===== config.mk =====
export PLATFORM = asap7
export DESIGN_NAME = vram_arbiter
export DESIGN_NICKNAME = d
export VERILOG_FILES = /design/src/rtl/vram_pkg.sv /design/src/rtl/vram_wfifo.sv /design/src/rtl/vram_arbiter.sv
export SDC_FILE = /design/constraint.sdc
export NUM_CORES = 1
export LEC_CHECK = 0
export BUFFER_PORTS_ARGS = -buffer_cell BUFx2_ASAP7_75t_R
export CAP_MARGIN = 10
export CELL_PAD_IN_SITES_DETAIL_PLACEMENT = 0
export CELL_PAD_IN_SITES_GLOBAL_PLACEMENT = 1
export CORE_UTILIZATION = 50
export CORNER = WC
export DETAILED_ROUTE_END_ITERATION = 16
export PLACE_DENSITY_LB_ADDON = 0.2
export SYNTH_ARGS = -nofsm -noshare
export SYNTH_HDL_FRONTEND = slang
export SYNTH_SLANG_ARGS = --single-unit

===== constraint.sdc =====
# times in ps, capacitances in fF
create_clock -name clk_50mhz -period 1030 [get_ports clk_50mhz]
set_input_delay 51.5 -clock clk_50mhz [delete_from_list [all_inputs] [get_ports clk_50mhz]]
set_output_delay 51.5 -clock clk_50mhz [all_outputs]
set_load 1 [all_outputs]

===== src/rtl/vram_pkg.sv =====
// Shared VRAM definitions: slot encoding and default RAM geometry,
// used by the arbiter and by the VGA top level.
package vram_pkg;

    localparam int VRAM_ADDR_W = 13;
    localparam int VRAM_DATA_W = 8;

    typedef enum logic [1:0] {
        IDLE = 2'd0,
        VRD  = 2'd1,
        CWR  = 2'd2
    } slot_t;

endpackage


===== src/rtl/vram_wfifo.sv =====
// Synchronous CPU write buffer for the VRAM arbiter: power-of-two depth,
// head-of-queue visible on rdata, push rejected while full.
module vram_wfifo #(
    parameter int WIDTH = 21,
    parameter int DEPTH = 4
) (
    input  logic                     clk,
    input  logic                     rst_n,
    input  logic                     push,
    input  logic [WIDTH-1:0]         wdata,
    input  logic                     pop,
    output logic [WIDTH-1:0]         rdata,
    output logic                     full,
    output logic                     empty,
    output logic [$clog2(DEPTH):0]   count
);

    localparam int PTR_W = $clog2(DEPTH);
    localparam logic [PTR_W-1:0] PTR_ONE  = PTR_W'(1'b1);
    localparam logic [PTR_W:0]   CNT_ONE  = (PTR_W+1)'(1'b1);
    localparam logic [PTR_W:0]   CNT_FULL = (PTR_W+1)'(DEPTH);
    localparam logic [PTR_W:0]   CNT_ZERO = {(PTR_W+1){1'b0}};

    logic [WIDTH-1:0] mem_q [DEPTH];
    logic [PTR_W-1:0] wr_ptr_q, wr_ptr_d;
    logic [PTR_W-1:0] rd_ptr_q, rd_ptr_d;
    logic [PTR_W:0]   count_q, count_d;
    logic             push_ok_s;
    logic             pop_ok_s;

    assign full  = (count_q == CNT_FULL);
    assign empty = (count_q == CNT_ZERO);
    assign count = count_q;
    assign rdata = mem_q[rd_ptr_q];

    // Next pointer and occupancy; pointers wrap naturally at the power-of-two depth
    always_comb begin
        push_ok_s = push && !full;
        pop_ok_s  = pop && !empty;
        wr_ptr_d  = wr_ptr_q;
        rd_ptr_d  = rd_ptr_q;
        count_d   = count_q;
        if (push_ok_s) begin
            wr_ptr_d = wr_ptr_q + PTR_ONE;
        end else begin
            wr_ptr_d = wr_ptr_q;
        end
        if (pop_ok_s) begin
            rd_ptr_d = rd_ptr_q + PTR_ONE;
        end else begin
            rd_ptr_d = rd_ptr_q;
        end
        case ({push_ok_s, pop_ok_s})
            2'b10:   count_d = count_q + CNT_ONE;
            2'b01:   count_d = count_q - CNT_ONE;
            default: count_d = count_q;
        endcase
    end

    // Pointer and occupancy registers
    always_ff @(posedge clk or negedge rst_n) begin
        if (!rst_n) begin
            wr_ptr_q <= {PTR_W{1'b0}};
            rd_ptr_q <= {PTR_W{1'b0}};
            count_q  <= CNT_ZERO;
        end else begin
            wr_ptr_q <= wr_ptr_d;
            rd_ptr_q <= rd_ptr_d;
            count_q  <= count_d;
        end
    end

    // Entry storage, cleared on reset so discarded writes cannot resurface
    always_ff @(posedge clk or negedge rst_n) begin
        if (!rst_n) begin
            for (int i = 0; i < DEPTH; i++) begin
                mem_q[i] <= {WIDTH{1'b0}};
            end
        end else if (push_ok_s) begin
            mem_q[wr_ptr_q] <= wdata;
        end
    end

endmodule


===== src/rtl/vram_arbiter.sv =====
// Single-port VRAM arbiter: scanout reads win every slot, buffered CPU writes
// drain into idle slots. Optional dropped-write counter: VRAM_ARB_DROPCNT_EN.
module vram_arbiter
    import vram_pkg::*;
#(
    parameter int ADDR_W     = VRAM_ADDR_W,
    parameter int DATA_W     = VRAM_DATA_W,
    parameter int FIFO_DEPTH = 4
) (
    input  logic              clk_50mhz,
    input  logic              rst_n,
    input  logic              cpu_we,
    input  logic [ADDR_W-1:0] cpu_addr,
    input  logic [DATA_W-1:0] cpu_wdata,
    output logic              cpu_busy,
    input  logic              vga_req,
    input  logic [ADDR_W-1:0] vga_addr,
    output logic [DATA_W-1:0] vga_rdata,
    output logic              vga_valid,
    output logic              ram_en,
    output logic              ram_we,
    output logic [ADDR_W-1:0] ram_addr,
    output logic [DATA_W-1:0] ram_wdata,
    input  logic [DATA_W-1:0] ram_rdata
`ifdef VRAM_ARB_DROPCNT_EN
    ,
    output logic [15:0]       drop_cnt
`endif
);

    localparam int CNT_W  = $clog2(FIFO_DEPTH) + 1;
    localparam int FIFO_W = ADDR_W + DATA_W;
    localparam logic [CNT_W-1:0] CNT_FULL = CNT_W'(FIFO_DEPTH);

    slot_t             slot_q, slot_d;
    logic              ram_en_q, ram_en_d;
    logic              ram_we_q, ram_we_d;
    logic [ADDR_W-1:0] ram_addr_q, ram_addr_d;
    logic [DATA_W-1:0] ram_wdata_q, ram_wdata_d;
    logic              vga_valid_q, vga_valid_d;

    logic              fifo_push_s;
    logic              fifo_pop_s;
    logic              fifo_full_s;
    logic              fifo_empty_s;
    logic [CNT_W-1:0]  fifo_count_s;
    logic [FIFO_W-1:0] fifo_head_s;
    logic [FIFO_W-1:0] wr_entry_s;
    logic              bypass_s;

    vram_wfifo #(
        .WIDTH (FIFO_W),
        .DEPTH (FIFO_DEPTH)
    ) u_wfifo (
        .clk   (clk_50mhz),
        .rst_n (rst_n),
        .push  (fifo_push_s),
        .wdata ({cpu_addr, cpu_wdata}),
        .pop   (fifo_pop_s),
        .rdata (fifo_head_s),
        .full  (fifo_full_s),
        .empty (fifo_empty_s),
        .count (fifo_count_s)
    );

    // Slot decision; an idle slot with an empty buffer writes the incoming request directly
    always_comb begin
        slot_d      = IDLE;
        fifo_push_s = 1'b0;
        fifo_pop_s  = 1'b0;
        bypass_s    = cpu_we && !vga_req && fifo_empty_s;
        if (vga_req) begin
            slot_d = VRD;
        end else if (!fifo_empty_s || cpu_we) begin
            slot_d = CWR;
        end else begin
            slot_d = IDLE;
        end
        if (fifo_empty_s) begin
            wr_entry_s = {cpu_addr, cpu_wdata};
        end else begin
            wr_entry_s = fifo_head_s;
        end
        fifo_push_s = cpu_we && !fifo_full_s && !bypass_s;
        fifo_pop_s  = (slot_d == CWR) && !fifo_empty_s;
    end

    // RAM pin values for the slot being issued; address/data hold when idle
    always_comb begin
        ram_en_d    = 1'b0;
        ram_we_d    = 1'b0;
        ram_addr_d  = ram_addr_q;
        ram_wdata_d = ram_wdata_q;
        vga_valid_d = (slot_q == VRD);
        case (slot_d)
            VRD: begin
                ram_en_d   = 1'b1;
                ram_addr_d = vga_addr;
            end
            CWR: begin
                ram_en_d    = 1'b1;
                ram_we_d    = 1'b1;
                ram_addr_d  = wr_entry_s[FIFO_W-1:DATA_W];
                ram_wdata_d = wr_entry_s[DATA_W-1:0];
            end
            IDLE: begin
                ram_en_d = 1'b0;
            end
            default: begin
                ram_en_d = 1'b0;
            end
        endcase
    end

    // Slot and RAM pin registers
    always_ff @(posedge clk_50mhz or negedge rst_n) begin
        if (!rst_n) begin
            slot_q      <= IDLE;
            ram_en_q    <= 1'b0;
            ram_we_q    <= 1'b0;
            ram_addr_q  <= {ADDR_W{1'b0}};
            ram_wdata_q <= {DATA_W{1'b0}};
            vga_valid_q <= 1'b0;
        end else begin
            slot_q      <= slot_d;
            ram_en_q    <= ram_en_d;
            ram_we_q    <= ram_we_d;
            ram_addr_q  <= ram_addr_d;
            ram_wdata_q <= ram_wdata_d;
            vga_valid_q <= vga_valid_d;
        end
    end

    assign ram_en    = ram_en_q;
    assign ram_we    = ram_we_q;
    assign ram_addr  = ram_addr_q;
    assign ram_wdata = ram_wdata_q;
    assign vga_valid = vga_valid_q;
    assign vga_rdata = ram_rdata;
    assign cpu_busy  = (fifo_count_s == CNT_FULL);

`ifdef VRAM_ARB_DROPCNT_EN
    logic [15:0] drop_cnt_q, drop_cnt_d;

    // Saturating count of writes offered while the buffer was full
    always_comb begin
        drop_cnt_d = drop_cnt_q;
        if (cpu_we && cpu_busy && (drop_cnt_q != 16'hFFFF)) begin
            drop_cnt_d = drop_cnt_q + 16'd1;
        end else begin
            drop_cnt_d = drop_cnt_q;
        end
    end

    // Drop counter register
    always_ff @(posedge clk_50mhz or negedge rst_n) begin
        if (!rst_n) begin
            drop_cnt_q <= 16'd0;
        end else begin
            drop_cnt_q <= drop_cnt_d;
        end
    end

    assign drop_cnt = drop_cnt_q;
`endif

endmodule


==> key figures, run 1 <==
Clock tree
  • H-Tree Depth: 4
  • CTS tree: built
  • Clk root buf: BUFx4
  • Largest buffer count on any clock path: 2
  • Clock Latency Late Sink: 120 ps
  • CTS sink cnt: 116
  • TritonCTS buffer count: 17
  • Post-CTS Resized: 0
  • Worst-path clk slew: 21 ps

Floorplanning
  • Initial Utilization: 51.4%
  • Die Y: 15.5 µm
  • Width of the die: 15.5 µm
  • Row count: 49
  • Die Footprint: 241 µm²
  • Core Box Area: 178 µm²
  • I/O pin total: 79

Synth
  • Syn avg cell area: 0.144 µm²
  • Post-synth top area cell: DFFASRHQNx1
  • Register area share after synthesis: 48.1%
  • Ys async rst share: 100%
  • Top_reg_cell synth: DFFASRHQNx1
  • YS warnings: 1
  • Distinct cells, synth: 32
  • Flop and latch count out of synthesis: 116
  • Synth area leaders: DFFASRHQNx1, AO21x1, OA211x2, NOR2x1, NAND2x1
  • Synth Cell Area: 91.4 µm²
  • Post-synth top area share: 48.1%
  • Most frequent cell after synthesis: DFFASRHQNx1
  • Commonest cells post-synth: DFFASRHQNx1, INVx1, AO21x1, NOR2x1, NAND2x1
  • Syn Inst Count: 636

Critical path
  • CP Class: flop to flop
  • Arrival time worst endpoint: 672 ps
  • CP endpoint kind: flop
  • Critical path peak fanout: 26
  • Crit path required time: 1117 ps
  • CP Launch Type: flop

Pwr
  • Sw Share: 34.0%
  • Comb power frac: 44.1%
  • P_sw: 198 µW
  • Total power divided by cell area: 5390 mW/mm²
  • Pint: 383 µW
  • Clock group share of total power: 19.6%
  • Peak supply drop: 1.57 mV
  • Total power: 581 µW
  • Leak: 960 nW
  • Register share of total power: 36.3%

Routing
  • DRC: 0
  • Drt wl/cell: 1.97 µm
  • Final ANT Viol Nets: 0
  • Via density per instance: 6.72
  • Drt total wl: 1.89 mm
  • Total vias in the final route: 6,433
  • DRT Pass-1 Iters: 3
  • DR iter-0 viols: 133

GRT
  • GR Util M2: 22.5%
  • Total track usage: 9.60%
  • GRT M4 Usage: 2.34%
  • Vias in the first global route: 6,082
  • Total gr overflow: 0
  • GR peak layer: M2
  • Largest net degree at the start of global routing: 83
  • First-pass GRT wire length: 3.00 mm
  • GR Layer Usage M3: 19.3%

Place
  • Global placer's final weighted congestion: 0.561
  • Dpl ws: 449 ps
  • Detailed placement HPWL: 1.17 mm
  • I/O Buffers: 62

Timing
  • Setup-failing EPs final: 0
  • Setup TNS: 0 ps
  • RSZ-0062 raised after global routing: false
  • Crit path setup slack, layout: 445 ps
  • Hold Vio Cnt, Final: 0
  • Slew margin rel.: 4.61%
  • Final worst path period share: 56.8%
  • Clock Skew: 7.52 ps
  • Fmax: 1710 MHz
  • Min Tclk post-route: 585 ps
  • Final Max Slew Viols: 0
  • Slew at the pin closest to its max-slew limit: 305 ps

Layout
  • P&R area growth vs syn: 17.9%
  • Final nets: 893
  • N_diodes: 0
  • Layout cell share with drive strength beyond 1: 34.3%

Min path
  • HP Class: input port to asynchronous set/reset pin

Run
  • # Max-Cap Violations: 0

Run status
  • Status: finished clean
-- state kept, by name, summed over array words and instances, names as in the netlist --
signal            count
ram_addr             13
u_wfifo.rd_ptr_q      2
ram_en                1
u_wfifo.count         3
u_wfifo.mem_q        84
ram_we                1
slot_q                1
u_wfifo.wr_ptr_q      2
vga_valid             1
ram_wdata             8
-- power groups by stage --
stage | Combinational [mW] | Sequential, mW | Clock [mW]
2_1_floorplan | 0.237 | 0.206 | 0
3_5_place_dp | 0.251 | 0.213 | 0
6_report | 0.257 | 0.211 | 0.114
4_1_cts | 0.255 | 0.211 | 0.115
5_1_grt | 0.270 | 0.214 | 0.118
3_3_place_gp | 0.248 | 0.212 | 0
-- cell type report --
type / instances / area, µm²
clock buffer: 24 / 4.45
clock inverter: 7 / 0.539
fill: 936 / 70.1
inverter: 96 / 4.32
multi-input combinational: 365 / 36.7
sequential: 116 / 44.0
tap: 98 / 2.86
tie: 116 / 5.07
timing repair buffer: 135 / 9.90
-- metrics by stage --
stage	hold WS, ps	std cells	cell area, µm²	utilization [%]
floorplan	23.3	751	96.4	-
global placement	76.6	861	98.1	55.1
detailed placement	79.7	861	98.1	55.1
CTS	0.136	947	107	60.2
global route	0.974	957	108	60.6
finish	5.18	957	108	60.6
-- critical path, cell delays in order, from the launching register on --
cell	delay [ps]
DFFASRHQNx1	123
BUFx2	90
AND2x2	55
OA211x2	94
BUFx2	103
NAND2x1	37
OA21x2	38
-- placed cells by master (no fill, tap or decap), types with 3 or more instances in the layout --
cell / Yosys / final
XNOR2x2: 3 / 3
AO21x1: 68 / 68
OA222x2: 13 / 13
INVx1: 92 / 92
OA21x2: 14 / 14
AND2x2: 4 / 4
NAND2x1: 49 / 49
TIEHIx1: 1 / 116
AND3x1: 42 / 42
AO21x2: 22 / 22
BUFx10: 0 / 18
DFFASRHQNx1: 116 / 116
OA211x2: 48 / 48
BUFx8: 0 / 3
NOR2x1: 51 / 51
NAND2x2: 3 / 3
AND2x4: 11 / 11
INVx3: 1 / 6
XOR2x2: 3 / 3
BUFx2: 23 / 135
OR3x1: 25 / 25
-- routing by layer --
metal  vias to the layer above  wire length [µm]
M4                          72               157
M1                        2396                 -
M6                           0                 0
M2                        3588               742
M5                           0                61
M3                         377               923
M7                           -                 0
-- final timing paths --
check | start | end | slack, ps | cells after the start
setup / recovery | u_wfifo.wr_ptr_q[1]$_DFFE_PN0P_ | u_wfifo.mem_q[68]$_DFFE_PN0P_ | 445 | 6
hold / removal | rst_n | ram_addr[8]$_DFFE_PN0P_ | 5 | 3
setup reg to reg | u_wfifo.wr_ptr_q[1]$_DFFE_PN0P_ | u_wfifo.mem_q[68]$_DFFE_PN0P_ | 445 | 6
hold reg to reg | slot_q[0]$_DFF_PN0_ | vga_valid$_DFF_PN0_ | 74 | 1
max in group asynchronous | rst_n | ram_addr[3]$_DFFE_PN0P_ | 803 | 4
min in group clk_50mhz | cpu_wdata[2] | u_wfifo.mem_q[65]$_DFFE_PN0P_ | 7 | 3
-- repair_timing --
item                                   in CTS  in global routing
hold buffers                               55                 10
setup buffers                               0                  0
endpoints found under the hold margin     177                 15
-- logic make-up (layout without fill, tap and decap cells) --
| kind of cell | after synthesis | count (layout) | synth area share, % |
|---|---|---|---|
| flops | 116 | 116 | 48.1 |
| buf+inv | 154 | 262 | 11.7 |
| xor+xnor | 6 | 6 | 1.05 |
| compound gates | 168 | 168 | 19.5 |
| simple gates | 191 | 191 | 19.5 |
| other cells | 1 | 116 | 0.0479 |
Note: power is estimated with default switching activity, not from simulation.
==> run 2: changes to the inputs <==
Settings changed: ABC_AREA set to 1, CORE_UTILIZATION 50 to 49.
Clock period 1030 ps to 590 ps, I/O delays scaled along.
==> run 2 against run 1 <==
- final cell count is 12% higher
- sequential share of layout area is 5.1 points lower
- register-to-register slack worse by 370 ps
- synthesized area is 13% higher
- setup slack worse by 370 ps
- combinational power is 130% higher
- sequential power is 81% higher
- wire length is 11% higher
- clock-buffer cell count is 2 higher
- critical endpoint is now u_wfifo.mem_q[9]$_DFFE_PN0P_
- largest cell class is now multi-input gates
==> key figures, run 2 <==
Run status
  • Status: finished clean

Synth
  • Ys async rst share: 100%
  • YS warnings: 1
  • Flop and latch count out of synthesis: 116
  • Synth Cell Area: 103 µm²
  • Syn avg cell area: 0.144 µm²
  • Most frequent cell after synthesis: DFFASRHQNx1
  • Distinct cells, synth: 25
  • Register area share after synthesis: 42.7%
  • Syn Inst Count: 716
  • Post-synth top area share: 42.7%
  • Synth area leaders: DFFASRHQNx1, NOR2x1, NAND2x1, NAND2x2, OAI21x1
  • Post-synth top area cell: DFFASRHQNx1
  • Commonest cells post-synth: DFFASRHQNx1, NOR2x1, NAND2x1, OAI21x1
  • Top_reg_cell synth: DFFASRHQNx1

Run
  • # Max-Cap Violations: 0

Critical path
  • Worst r2r src: u_wfifo.count[0]$_DFFE_PN0P_
  • Crit path required time: 675 ps
  • Worst R2R Setup Slack: 78 ps
  • Critical path destination: u_wfifo.mem_q[9]$_DFFE_PN0P_
  • Worst Setup SP: u_wfifo.count[0]$_DFFE_PN0P_
  • CP Launch Type: flop
  • CP endpoint kind: flop
  • CP Class: flop to flop
  • FF-to-FF path depth: 7
  • Arrival time worst endpoint: 597 ps
  • Reg2reg end: u_wfifo.mem_q[9]$_DFFE_PN0P_
  • Critical path peak fanout: 30

Clock tree
  • TritonCTS buffer count: 17
  • Worst-path clk slew: 21 ps
  • CTS tree: built
  • Largest buffer count on any clock path: 2
  • Clock Latency Late Sink: 123 ps
  • H-Tree Depth: 4
  • Clk root buf: BUFx4
  • CTS sink cnt: 116

Pwr
  • Leak: 1110 nW
  • Peak supply drop: 4.13 mV
  • Total power divided by cell area: 9500 mW/mm²

GRT
  • Vias in the first global route: 6,789
  • Total track usage: 10.0%
  • Total gr overflow: 0
  • Largest net degree at the start of global routing: 68
  • First-pass GRT wire length: 3.42 mm

Routing
  • Via density per instance: 6.57
  • DRT Pass-1 Iters: 3
  • M2 WL: 831 µm
  • DR iter-0 viols: 121
  • DRC: 0
  • Final ANT Viol Nets: 0
  • Drt wl/cell: 1.96 µm
  • M4 wire length: 197 µm
  • Drt total wl: 2.10 mm
  • Total vias in the final route: 7,037
  • M3 WL post-DR: 1.02 mm

Min path
  • HP Class: input port to flop

Timing
  • Final Max Slew Viols: 0
  • RSZ-0062 raised after global routing: false
  • Final worst path period share: 86.7%
  • Slew margin rel.: 20.8%
  • Min Tclk post-route: 512 ps
  • Hold Vio Cnt, Final: 0
  • Slew at the pin closest to its max-slew limit: 254 ps
  • Fmax: 1950 MHz
  • Clock Skew: 8.73 ps
  • Setup-failing EPs final: 0
  • Setup TNS: 0 ps

Layout
  • Largest register by flop count: u_wfifo.mem_q
  • P&R area growth vs syn: 19.8%
  • Most frequent cells in the layout: BUFx2, DFFASRHQNx1, TIEHIx1, NOR2x1, NAND2x1
  • Largest register FFs: 84
  • Most common library cell in the layout ignoring fill and taps: BUFx2
  • Fin util: 59.7%
  • Final nets: 1,002
  • N_diodes: 0
  • Layout cell share with drive strength beyond 1: 33.5%

Floorplanning
  • Die Y: 16.5 µm
  • Core Box Area: 206 µm²
  • Die Footprint: 272 µm²
  • Width of the die: 16.5 µm
  • Initial Utilization: 49.9%
  • Row count: 53
  • I/O pin total: 79

Place
  • Detailed placement HPWL: 1.36 mm
  • Global placer's final weighted congestion: 0.575
  • I/O Buffers: 62
## run 2: cell families after synthesis
group,synth area share [%]
other,0.0425
XOR/XNOR,0.779
buffers and inverters,6.90
AND/OR/NAND/NOR,28.6
AO/OA/AOI/OAI,20.9
flip-flops,42.7
## run 2: metal layers
layer / global-route usage, % / up-vias / share of wire [%]
M7: 0 / - / 0
M6: 0 / 0 / 0
M5: 2.72 / 0 / 2.4
M4: 2.07 / 68 / 9.4
M3: 19.7 / 379 / 48
M2: 24.8 / 3960 / 40
M1: - / 2630 / -
## run 2: area by class of cell
class	instances	area [µm²]
well taps	106	3.09
tie cells	116	5.07
fillers	1097	83.1
multi-input cells	502	51.8
inverters	40	1.82
clock inverters	2	0.160
repair buffers	163	12.5
flip-flops and latches	116	44.0
clock buffers	26	4.83
## run 2: what timing repair did
action / 4_1_cts / 5_1_grt
hold buffers: 75 / 3
setup buffers: 0 / 0
hold endpoints to repair: 175 / 3
setup endpoints to repair: 0 / 0
## run 2: worst max-delay path: stages (launching register included)
cell and delay (ps):
DFFASRHQNx1 96, BUFx2 57, NAND2x1 38, OAI21x1 53, NOR2x1 80, BUFx6f 70
AO21x1 52, NAND2x2 18
## run 2: through the flow
stage	hold WS, ps	instance area [µm²]	instances	worst slack, ps	power (mW)
after floorplan	1.25	108	831	158	0.885
after CTS	0.0918	123	1068	83.1	1.17
after global placement	59.0	112	965	95.4	0.957
final	1.75	123	1071	78.4	1.17
after detailed placement	59.0	112	965	91.9	0.965
after global routing	0.866	123	1071	61.2	1.22
## run 2: power by group
group          switching [mW]  total, mW  internal (mW)
Combinational           0.335      0.587          0.252
Clock                  0.0707      0.202          0.131
Sequential             0.0637      0.381          0.317
## run 2: how the worst min path moves through the flow
stage                                     to         start  cells past startpoint
6_report             ram_addr[2]$_DFFE_PN0P_   cpu_addr[2]                      6
5_1_grt        u_wfifo.mem_q[42]$_DFFE_PN0P_  cpu_wdata[0]                      5
4_1_cts              ram_addr[1]$_DFFE_PN0P_   cpu_addr[1]                      6
2_1_floorplan        ram_addr[0]$_DFFE_PN0P_         rst_n                      0
3_3_place_gp                    vga_rdata[0]  ram_rdata[0]                      0
3_5_place_dp                    vga_rdata[0]  ram_rdata[0]                      0
==> run 3: changes to the inputs <==
Settings changed: ABC_AREA 1 to unset, CORE_UTILIZATION 49 to 48.
==> run 3 against run 2 <==
- register-to-register slack better by 12 ps
- design area fell by 9.1%
- sequential power fell by 3%
- clock-buffer cell count is 2 higher
- flip-flop and latch count did not move
- hold slack gained 15 ps
- fmax is 2.4% higher
- via count shrank 5.7%
- combinational power down 21%
- non-clock buffer count increased by 17
- wire length decreased by 5.1%
==> key figures, run 3 (synthesized netlist as in run 1, its figures left out) <==
Pwr
  • Clock group share of total power: 20.8%
  • Peak supply drop: 2.61 mV
  • Leak: 1030 nW
  • Total power: 1.05 mW
  • Comb power frac: 44.2%
  • Register share of total power: 35.0%
  • Sw Share: 33.5%
  • P_sw: 352 µW
  • Total power divided by cell area: 9390 mW/mm²
  • Pint: 698 µW

Routing
  • M4 wire length: 188 µm
  • Drt wl/cell: 1.98 µm
  • Via density per instance: 6.61
  • M3 WL post-DR: 995 µm
  • DRT Pass-1 Iters: 4
  • Final ANT Viol Nets: 0
  • DRC: 0
  • Total vias in the final route: 6,639
  • Drt total wl: 1.99 mm
  • DR iter-0 viols: 145
  • M2 WL: 750 µm

Place
  • I/O Buffers: 62
  • Detailed placement HPWL: 1.19 mm
  • Placed inst area: 98.6 µm²
  • Global placer's final weighted congestion: 0.547

Critical path
  • CP endpoint kind: flop
  • Worst r2r src: u_wfifo.count[1]$_DFFE_PN0P_
  • Reg2reg end: u_wfifo.mem_q[74]$_DFFE_PN0P_
  • Arrival time worst endpoint: 590 ps
  • CP max stage delay: 163 ps
  • CP cell instances: NAND2x2 > OA211x2 > BUFx6f > AO21x1 > BUFx2
  • CP Launch Type: flop
  • Slowest-stage cell, CP: DFFASRHQNx1
  • Critical path peak fanout: 18
  • Cell family with most CP delay: flip-flops
  • Buf/Inv on CP: 2
  • FF-to-FF path depth: 5
  • CP Class: flop to flop
  • Worst R2R Setup Slack: 90 ps
  • Crit path required time: 680 ps

Layout
  • P&R area growth vs syn: 22.5%
  • Fin util: 60.2%
  • N_diodes: 0
  • Largest register by flop count: u_wfifo.mem_q
  • Layout cell share with drive strength beyond 1: 37.7%
  • Largest register FFs: 84
  • Fill count: 1,035
  • Most common library cell in the layout ignoring fill and taps: BUFx2
  • Most frequent cells in the layout: BUFx2, DFFASRHQNx1, TIEHIx1, INVx1, AO21x1
  • Final nets: 938
  • Design Area, Final: 112 µm²

Timing
  • Worst hold slack: 16.4 ps
  • Final worst path period share: 84.7%
  • Min Tclk post-route: 500 ps
  • Clock Skew: 7.99 ps
  • Fmax: 2000 MHz
  • Slew at the pin closest to its max-slew limit: 254 ps
  • Slew margin rel.: 20.5%
  • RSZ-0062 raised after global routing: false
  • Hold Vio Cnt, Final: 0
  • Setup-failing EPs final: 0
  • Final Max Slew Viols: 0
  • Setup TNS: 0 ps

Clock tree
  • CTS tree: built
  • Clk root buf: BUFx4
  • CTS sink cnt: 116
  • Largest buffer count on any clock path: 2
  • H-Tree Depth: 4
  • Clock Latency Late Sink: 123 ps
  • Worst-path clk slew: 21 ps
  • TritonCTS buffer count: 17

GRT
  • Vias in the first global route: 6,328
  • First-pass GRT wire length: 3.15 mm
  • Total gr overflow: 0
  • Largest net degree at the start of global routing: 87
  • Total track usage: 10.1%

Min path
  • HP Class: input port to asynchronous set/reset pin

Floorplanning
  • Row count: 50
  • Width of the die: 15.8 µm
  • Die Footprint: 250 µm²
  • Die Y: 15.8 µm
  • Initial Utilization: 49.2%
  • Core Box Area: 186 µm²
  • I/O pin total: 79

Run
  • # Max-Cap Violations: 0

Run status
  • Status: finished clean
run 3: changes by cell type in the layout (fill, tap and decap cells not counted), sizes merged, moves of 36 or more:
cell   before  now
NAND2     152   52
NOR2      114   51
INV        42  100
OAI21      55    1
OA211       0   48
AOI21      48    2
AND3        1   42
AO21       54   90
run 3: worst min-delay path, delay by kind of cell:
kind                   cells  cell delay [ps]
buffers and inverters      5              151
run 3: layout make-up:
cell class                 instances  area [µm²]  share of cell area (%)
timing repair buffer             180        13.5                    12.1
tie                              116        5.07                    4.53
inverter                          96        4.32                    3.85
sequential                       116        44.0                    39.3
clock inverter                     4       0.321                   0.286
multi-input combinational        365        36.7                    32.7
clock buffer                      28        5.19                    4.64
tap                              100        2.92                    2.60
run 3: how the worst max path moves through the flow:
stage / from / to / cells after the start
final: u_wfifo.count[1]$_DFFE_PN0P_ / u_wfifo.mem_q[74]$_DFFE_PN0P_ / 5
after global routing: u_wfifo.count[1]$_DFFE_PN0P_ / u_wfifo.mem_q[74]$_DFFE_PN0P_ / 6
after CTS: u_wfifo.count[1]$_DFFE_PN0P_ / u_wfifo.mem_q[74]$_DFFE_PN0P_ / 5
after detailed placement: u_wfifo.count[1]$_DFFE_PN0P_ / u_wfifo.mem_q[52]$_DFFE_PN0P_ / 4
after global placement: u_wfifo.count[1]$_DFFE_PN0P_ / u_wfifo.mem_q[58]$_DFFE_PN0P_ / 4
after floorplan: u_wfifo.count[0]$_DFFE_PN0P_ / ram_addr[10]$_DFFE_PN0P_ / 6
run 3: metrics by stage:
stage          worst slack, ps  std cells
3_5_place_dp               110        866
3_3_place_gp               120        866
2_1_floorplan              209        751
4_1_cts                   93.3        997
5_1_grt                   78.1       1005
6_report                  90.5       1005
run 3: what timing repair did:
item | 4_1_cts | 5_1_grt
setup buffers | 0 | 0
hold endpoints to repair | 180 | 20
endpoints found under the setup margin | 0 | 0
hold buffers | 99 | 8
run 3: power groups by stage:
stage	clock, mW	sequential [mW]	combinational [mW]
final	0.219	0.368	0.464
after global routing	0.228	0.373	0.487
after CTS	0.220	0.368	0.462
after detailed placement	0	0.371	0.442
after global placement	0	0.370	0.438
after floorplan	0	0.359	0.413
run 3: layer usage:
metal | up-vias | GRT usage, % | share of wire, %
M6 | 0 | 0.0256 | 0
M1 | 2487 | - | -
M3 | 401 | 20.7 | 50
M2 | 3674 | 22.8 | 38
M5 | 2 | 2.61 | 2.9
M7 | - | 0 | 0
M4 | 75 | 3.18 | 9.4
